File: src/rtl/fourinput_anf_recombine_stage.sv
// Two-stage masked ANF recombination for a 4-input Boolean function.
// Shares are evaluated in separate cones and refreshed with fresh randomness.
module fourinput_anf_recombine_stage #(
    parameter int unsigned NUM_OUT = 4,
    parameter logic [15:0] COEF0   = 16'h0000,
    parameter logic [15:0] COEF1   = 16'h0000,
    parameter logic [15:0] COEF2   = 16'h0000,
    parameter logic [15:0] COEF3   = 16'h0000,
    parameter int unsigned CNT_W   = 16
) (
    input  logic               clk,
    input  logic               rst_n,
    input  logic               in_valid,
    output logic               in_ready,
    input  logic [14:0]        mono_share1,
    input  logic [14:0]        mono_share2,
    input  logic [NUM_OUT-1:0] rand_in,
    output logic               out_valid,
    input  logic               out_ready,
    output logic [NUM_OUT-1:0] f_share1,
    output logic [NUM_OUT-1:0] f_share2,
    output logic [CNT_W-1:0]   eval_count
);

    localparam int unsigned MONO_W = 15;
    localparam logic [63:0] COEF_ALL = {COEF3, COEF2, COEF1, COEF0};

    logic               s1_valid;
    logic [MONO_W-1:0]  s1_mono_share1;
    logic [MONO_W-1:0]  s1_mono_share2;
    logic [NUM_OUT-1:0] s1_rand;
    logic [NUM_OUT-1:0] acc1;
    logic [NUM_OUT-1:0] acc2;
    logic               in_xfer;
    logic               s2_load;

    assign s2_load  = s1_valid & (~out_valid | out_ready);
    assign in_ready = ~s1_valid | s2_load;
    assign in_xfer  = in_valid & in_ready;

    // Per-coordinate XOR-sums; the constant term lands in share1 only.
    for (genvar i = 0; i < NUM_OUT; i++) begin : g_coord
        localparam logic [15:0] C = COEF_ALL[16*i +: 16];
        assign acc1[i] = (^(C[15:1] & s1_mono_share1)) ^ C[0];
        assign acc2[i] = ^(C[15:1] & s1_mono_share2);
    end

    // Stage 1: capture the shared bundle and its refresh bits.
    always_ff @(posedge clk or negedge rst_n) begin
        if (!rst_n) begin
            s1_valid       <= 1'b0;
            s1_mono_share1 <= '0;
            s1_mono_share2 <= '0;
            s1_rand        <= '0;
        end else if (in_xfer) begin
            s1_valid       <= 1'b1;
            s1_mono_share1 <= mono_share1;
            s1_mono_share2 <= mono_share2;
            s1_rand        <= rand_in;
        end else if (s2_load) begin
            s1_valid       <= 1'b0;
        end
    end

    // Stage 2: refreshed outputs, held stable while the consumer stalls.
    always_ff @(posedge clk or negedge rst_n) begin
        if (!rst_n) begin
            out_valid <= 1'b0;
            f_share1  <= '0;
            f_share2  <= '0;
        end else if (s2_load) begin
            out_valid <= 1'b1;
            f_share1  <= acc1 ^ s1_rand;
            f_share2  <= acc2 ^ s1_rand;
        end else if (out_ready) begin
            out_valid <= 1'b0;
        end
    end

    always_ff @(posedge clk or negedge rst_n) begin
        if (!rst_n) begin
            eval_count <= '0;
        end else if (out_valid & out_ready) begin
            eval_count <= eval_count + CNT_W'(1);
        end
    end

endmodule

File: config.mk
export PLATFORM = asap7
export DESIGN_NAME = fourinput_anf_recombine_stage
export DESIGN_NICKNAME = d
export VERILOG_FILES = /design/src/rtl/fourinput_anf_recombine_stage.sv
export SDC_FILE = /design/constraint.sdc
export NUM_CORES = 1
export LEC_CHECK = 0
export ABC_AREA = 1
export ABC_CLOCK_PERIOD_IN_PS = 250
export BUFFER_PORTS_ARGS = -buffer_cell BUFx4_ASAP7_75t_R
export CAP_MARGIN = 40
export CORE_UTILIZATION = 50
export CORNER = TC
export DETAILED_ROUTE_END_ITERATION = 8
export GPL_TIMING_DRIVEN = 0
export PLACE_DENSITY = 0.81
export SLEW_MARGIN = 40
export SYNTH_ARGS = -nofsm -noshare
export SYNTH_HDL_FRONTEND = slang
export SYNTH_SLANG_ARGS = --single-unit
File: constraint.sdc
# times in ps, capacitances in fF
create_clock -name clk -period 250 [get_ports clk]
set_input_delay 50 -clock clk [delete_from_list [all_inputs] [get_ports clk]]
set_output_delay 50 -clock clk [all_outputs]
set_load 3 [all_outputs]
### After elaboration in Yosys (flattened, before gate mapping)

Index checks and enable logic that the tools add are counted.
Widths: inputs -> output; s select.

| word-level totals | value |
|---|---|
| flip-flop bits (word level) | 26 |
| output and inout port bits | 26 |

| operators by class | value |
|---|---|
| add/subtract/negate cells | 1 |
| muxes and demuxes | 4 |
| bitwise operators | 7 |
| reductions and logical operators | 2 |

Operators by type and width:

| cell | number |
|---|---|
| $add 16x1->16 const B | 1 |
| $mux 1 | 4 |
| $reduce_bool 2->1 | 2 |
| $and 1x1->1 | 3 |
| $not 1->1 | 2 |
| $or 1x1->1 | 2 |

### Logic depth before layout (Yosys ltp)

| depth | value |
|---|---|
| word-level depth | 6 |
| mapped depth | 7 |
| mapped depth without buffers | 6 |

### Least setup slack after synthesis

OpenSTA, ideal clock, no wires.

| timing path | value |
|---|---|
| path type | register to register |
| from | register out_valid |
| to | register eval_count[14] |
| setup time | 19.0 ps |
| arrival | 199.0 ps |
| data required time | 231.0 ps |
| path slack | 32.1 ps |
| stages on the path, launching flop included | 5 |
| buffers on the path | 0 |
| period minus slack after synthesis | 217.9 ps |
| cells stage by stage | DFFASRHQNx1 > NOR3x2 > NAND3x1 > NOR2x1 > XOR2x2 |

| between the ends | value |
|---|---|
| cells in the longest elaborated chain, start to end | 1 |

Ends and longest elaborated chain:

| what | line | RTL |
|---|---|---|
| start, declared | 18 | `output logic out_valid,` |
| start signal, assigned | 68 | `out_valid <= 1'b0;` |
| start signal, assigned | 72 | `out_valid <= 1'b1;` |
| start signal, assigned | 76 | `out_valid <= 1'b0;` |
| $and 1x1->1 | 83 | `end else if (out_valid & out_ready) begin` |
| end signal, assigned | 84 | `eval_count <= eval_count + CNT_W'(1);` |
| end, declared | 22 | `output logic [CNT_W-1:0] eval_count` |

Every way passes these cells.
A chain may end at the register's enable or synchronous reset.

### Worst setup path after layout

| timing path | value |
|---|---|
| from | register eval_count[2] |
| to | output eval_count[2] |

No word-level cell between the ends.

==> results_dict.tcl <==
set metrics [dict create \
    synth.top_cells.by_area "DFFASRHQNx1_ASAP7_75t_R, NOR2x1_ASAP7_75t_R, XOR2x2_ASAP7_75t_R" \
    drt-initial-drc-count 20 \
    largest_net_degree_at_the_start_of_global_routing 27 \
    period_share 0.970 \
    wl_per_cell_um 1.34 \
    fin_nets 259 \
    hold_violations 0 \
    path_class "flop to output port" \
    ff2ff_setup_slack_ps 15 \
    first_global_vias 1343 \
    syn_area_per_cell_um2 0.148 \
    synthesis.yosys.warnings 1 \
    yosys.area.top_type_share 0.456 \
    clk_latency_ps 52 \
    timing_max_transition_violations_final 0 \
    clkSinkCount 26 \
    slew_headroom 0.773 \
    crit_path_arrival_time_ps 193 \
    fp-row-count 24 \
    number_of_antenna_diodes 0 \
    cts_root_buffer "BUFx2_ASAP7_75t_R" \
    synth_cells 146 \
    cts.htree.levels 1 \
    tritoncts "done" \
    clockBufferDepth 2 \
    routed_wirelength_um 360 \
    setup.worst_path.end_class "output port" \
    drt.antenna.violating_nets 0 \
    synth.cell_area_um2 21.6 \
    peakVddDrop_mv 3.08 \
    route.m4.wl_um 28 \
    remaining_drc_errors 0 \
    cts_buffers 3 \
    global_route.overflow_total 0 \
    m2Wirelength_um 135 \
    num_io_pins 64 \
    drt_pre_antenna_iters 4 \
    post_drt_via_cell_ratio 5.21 \
    seq_area_um2 9.86 \
    aggregate_global_route_resource_usage 0.0644 \
    synth-seq-area-share 0.456 \
    tightest_slew_ps 72.7 \
    multi_input_comb_area_um2 9.94 \
    ys_seq_elements 26 \
    preCtsSetupSlack_ps 17.7 \
    filler_cell_count 226 \
    initial_util 0.511 \
    synth.lib_cells_used.distinct 25 \
    worst-endpoint-required_ps 200 \
    worstSetupStartpointType "flop" \
    layout-drive-gt1-share 0.400 \
    placement.io_buffers 33 \
    die_x_um 8.58 \
    finalSetupViolCount 0 \
    grt_setup_unrepaired "false" \
    finalWorstSetupSlack_ps 7.50 \
    outcome "complete, no violations" \
    p_per_area_nw_per_um2 18400 \
    area_delta_synth_final_pct 33.6 \
    m3RoutedLength_um 175 \
    finalWorstPathRequiredPeriod_ps 242 \
    placeableCoreArea_um2 42.3 \
    worst_hold_path_type "input port to async pin" \
    worst_setup_hold_path_clk_slew_ps 46 \
    grt_pass1_wl_um 606 \
    timing.max_cap.violations 0 \
    maximum_frequency_from_static_timing_analysis_mhz 4120 \
    area_of_the_die_um2 73.5 \
    power.leakage_nw 21.4 \
    synth.largest_area_cell "DFFASRHQNx1_ASAP7_75t_R" \
    power_w 0.000533 \
    holdWs_ps 14.4 \
    crit_path_max_fanout 5 \
    dp_hpwl_um 284 \
    routed-via-count 1397 \
    placer_congestion 0.492 \
    chipHeight_um 8.58 \
    max_clock_skew_ps 5.35 \
]
==> critical path, stage by stage (launching register included) <==
cell                     delay, ps
DFFASRHQNx1_ASAP7_75t_R         96
INVx2_ASAP7_75t_R               21
BUFx4f_ASAP7_75t_R              23
==> layout make-up <==
cell class	instances	share of cell area
timing repair buffer	45	0.155
buffer	6	0.0172
tie	26	0.0394
clock buffer	3	0.00757
inverter	28	0.0444
tap	48	0.0484
multi-input combinational	85	0.344
clock inverter	1	0.00252
sequential	26	0.341
==> sequential cells by signal, summed over array words and instances, names as in the netlist <==
name / cells
f_share2: 4
s1_valid: 1
eval_count: 16
out_valid: 1
s1_rand: 4
==> cells in the mapped netlist (all sizes together) <==
cell type,n
DFFASRHQN,26
OR3,2
NAND2,16
AND2,5
INV,28
BUF,6
TIEHI,1
NOR2,24
OAI21,2
XOR2,10
AOI21,2
NOR3,4
OA21,6
NAND3,7
AO21,7
==> cells in the final DEF (no fill, tap or decap) <==
cell type and instances:
BUFx3_ASAP7_75t_R 11, XOR2x1_ASAP7_75t_R 1, NAND3x2_ASAP7_75t_R 1, INVx3_ASAP7_75t_R 2, BUFx6f_ASAP7_75t_R 1, NOR2x1_ASAP7_75t_R 22, OR3x1_ASAP7_75t_R 1, NOR2x2_ASAP7_75t_R 2
TIEHIx1_ASAP7_75t_R 26, NAND2x1_ASAP7_75t_R 12, OA21x2_ASAP7_75t_R 6, AOI21x1_ASAP7_75t_R 2, NOR3x1_ASAP7_75t_R 2, OR3x2_ASAP7_75t_R 1, NAND3x1_ASAP7_75t_R 6, NOR3x2_ASAP7_75t_R 2
OAI21x1_ASAP7_75t_R 2, INVx2_ASAP7_75t_R 2, NAND2x2_ASAP7_75t_R 4, AO21x1_ASAP7_75t_R 7, BUFx4f_ASAP7_75t_R 3, INVx1_ASAP7_75t_R 25, BUFx2_ASAP7_75t_R 8, AND2x2_ASAP7_75t_R 5
BUFx4_ASAP7_75t_R 31, XOR2x2_ASAP7_75t_R 9, DFFASRHQNx1_ASAP7_75t_R 26
==> cell families after synthesis <==
| family | share of synthesized area |
|---|---|
| AOI/OAI and AO/OA | 0.0782 |
| DFF | 0.456 |
| other | 0.00202 |
| buffers and inverters | 0.0823 |
| xor gates and xnor gates | 0.0748 |
| and+or+nand+nor | 0.307 |
==> stage by stage <==
step	instance area (µm²)	setup TNS, ps	instances	util
after floorplan	22.7	0	171	-
after global placement	27.5	0	252	0.649
after detailed placement	27.5	0	252	0.649
after CTS	28.2	-2.24	260	0.665
after global routing	28.9	0	268	0.683
final	28.9	0	268	0.683
==> routing by layer <==
metal  track usage  share of wire
M6               0              0
M3           0.122           0.49
M5          0.0328          0.058
M2           0.138           0.38
M4          0.0230          0.078
M7               0              0
==> path summary, 6_finish.rpt <==
check                                          start                         end  cells after the start
max                        eval_count[2]$_DFFE_PN0P_               eval_count[2]                      2
min                                            rst_n     f_share2[1]$_DFFE_PN0P_                      2
max reg2reg                    out_valid$_DFFE_PN0P_  eval_count[14]$_DFFE_PN0P_                      5
min reg2reg                   s1_rand[3]$_DFFE_PN0P_      s1_rand[3]$_DFFE_PN0P_                      2
max in group asynchronous                      rst_n   eval_count[5]$_DFFE_PN0P_                      2
min in group clk                            in_valid        s1_valid$_DFFE_PN0P_                      2
==> power by group <==
| part | internal (W) | total [W] | switching, W |
|---|---|---|---|
| registers | 0.000153 | 0.000187 | 0.0000344 |
| logic | 0.000141 | 0.000293 | 0.000152 |
| clock network | 0.0000142 | 0.0000525 | 0.0000382 |
| total | 0.000308 | 0.000533 | 0.000225 |
==> what timing repair did <==
item,4_1_cts,5_1_grt
pin swaps,0,1
hold buffers,1,0
setup buffers,3,8
setup endpoints to repair,3,6
cloned,0,0
resized for setup,0,2
hold endpoints to repair,7,0
Power figures use the tool's default switching activity.
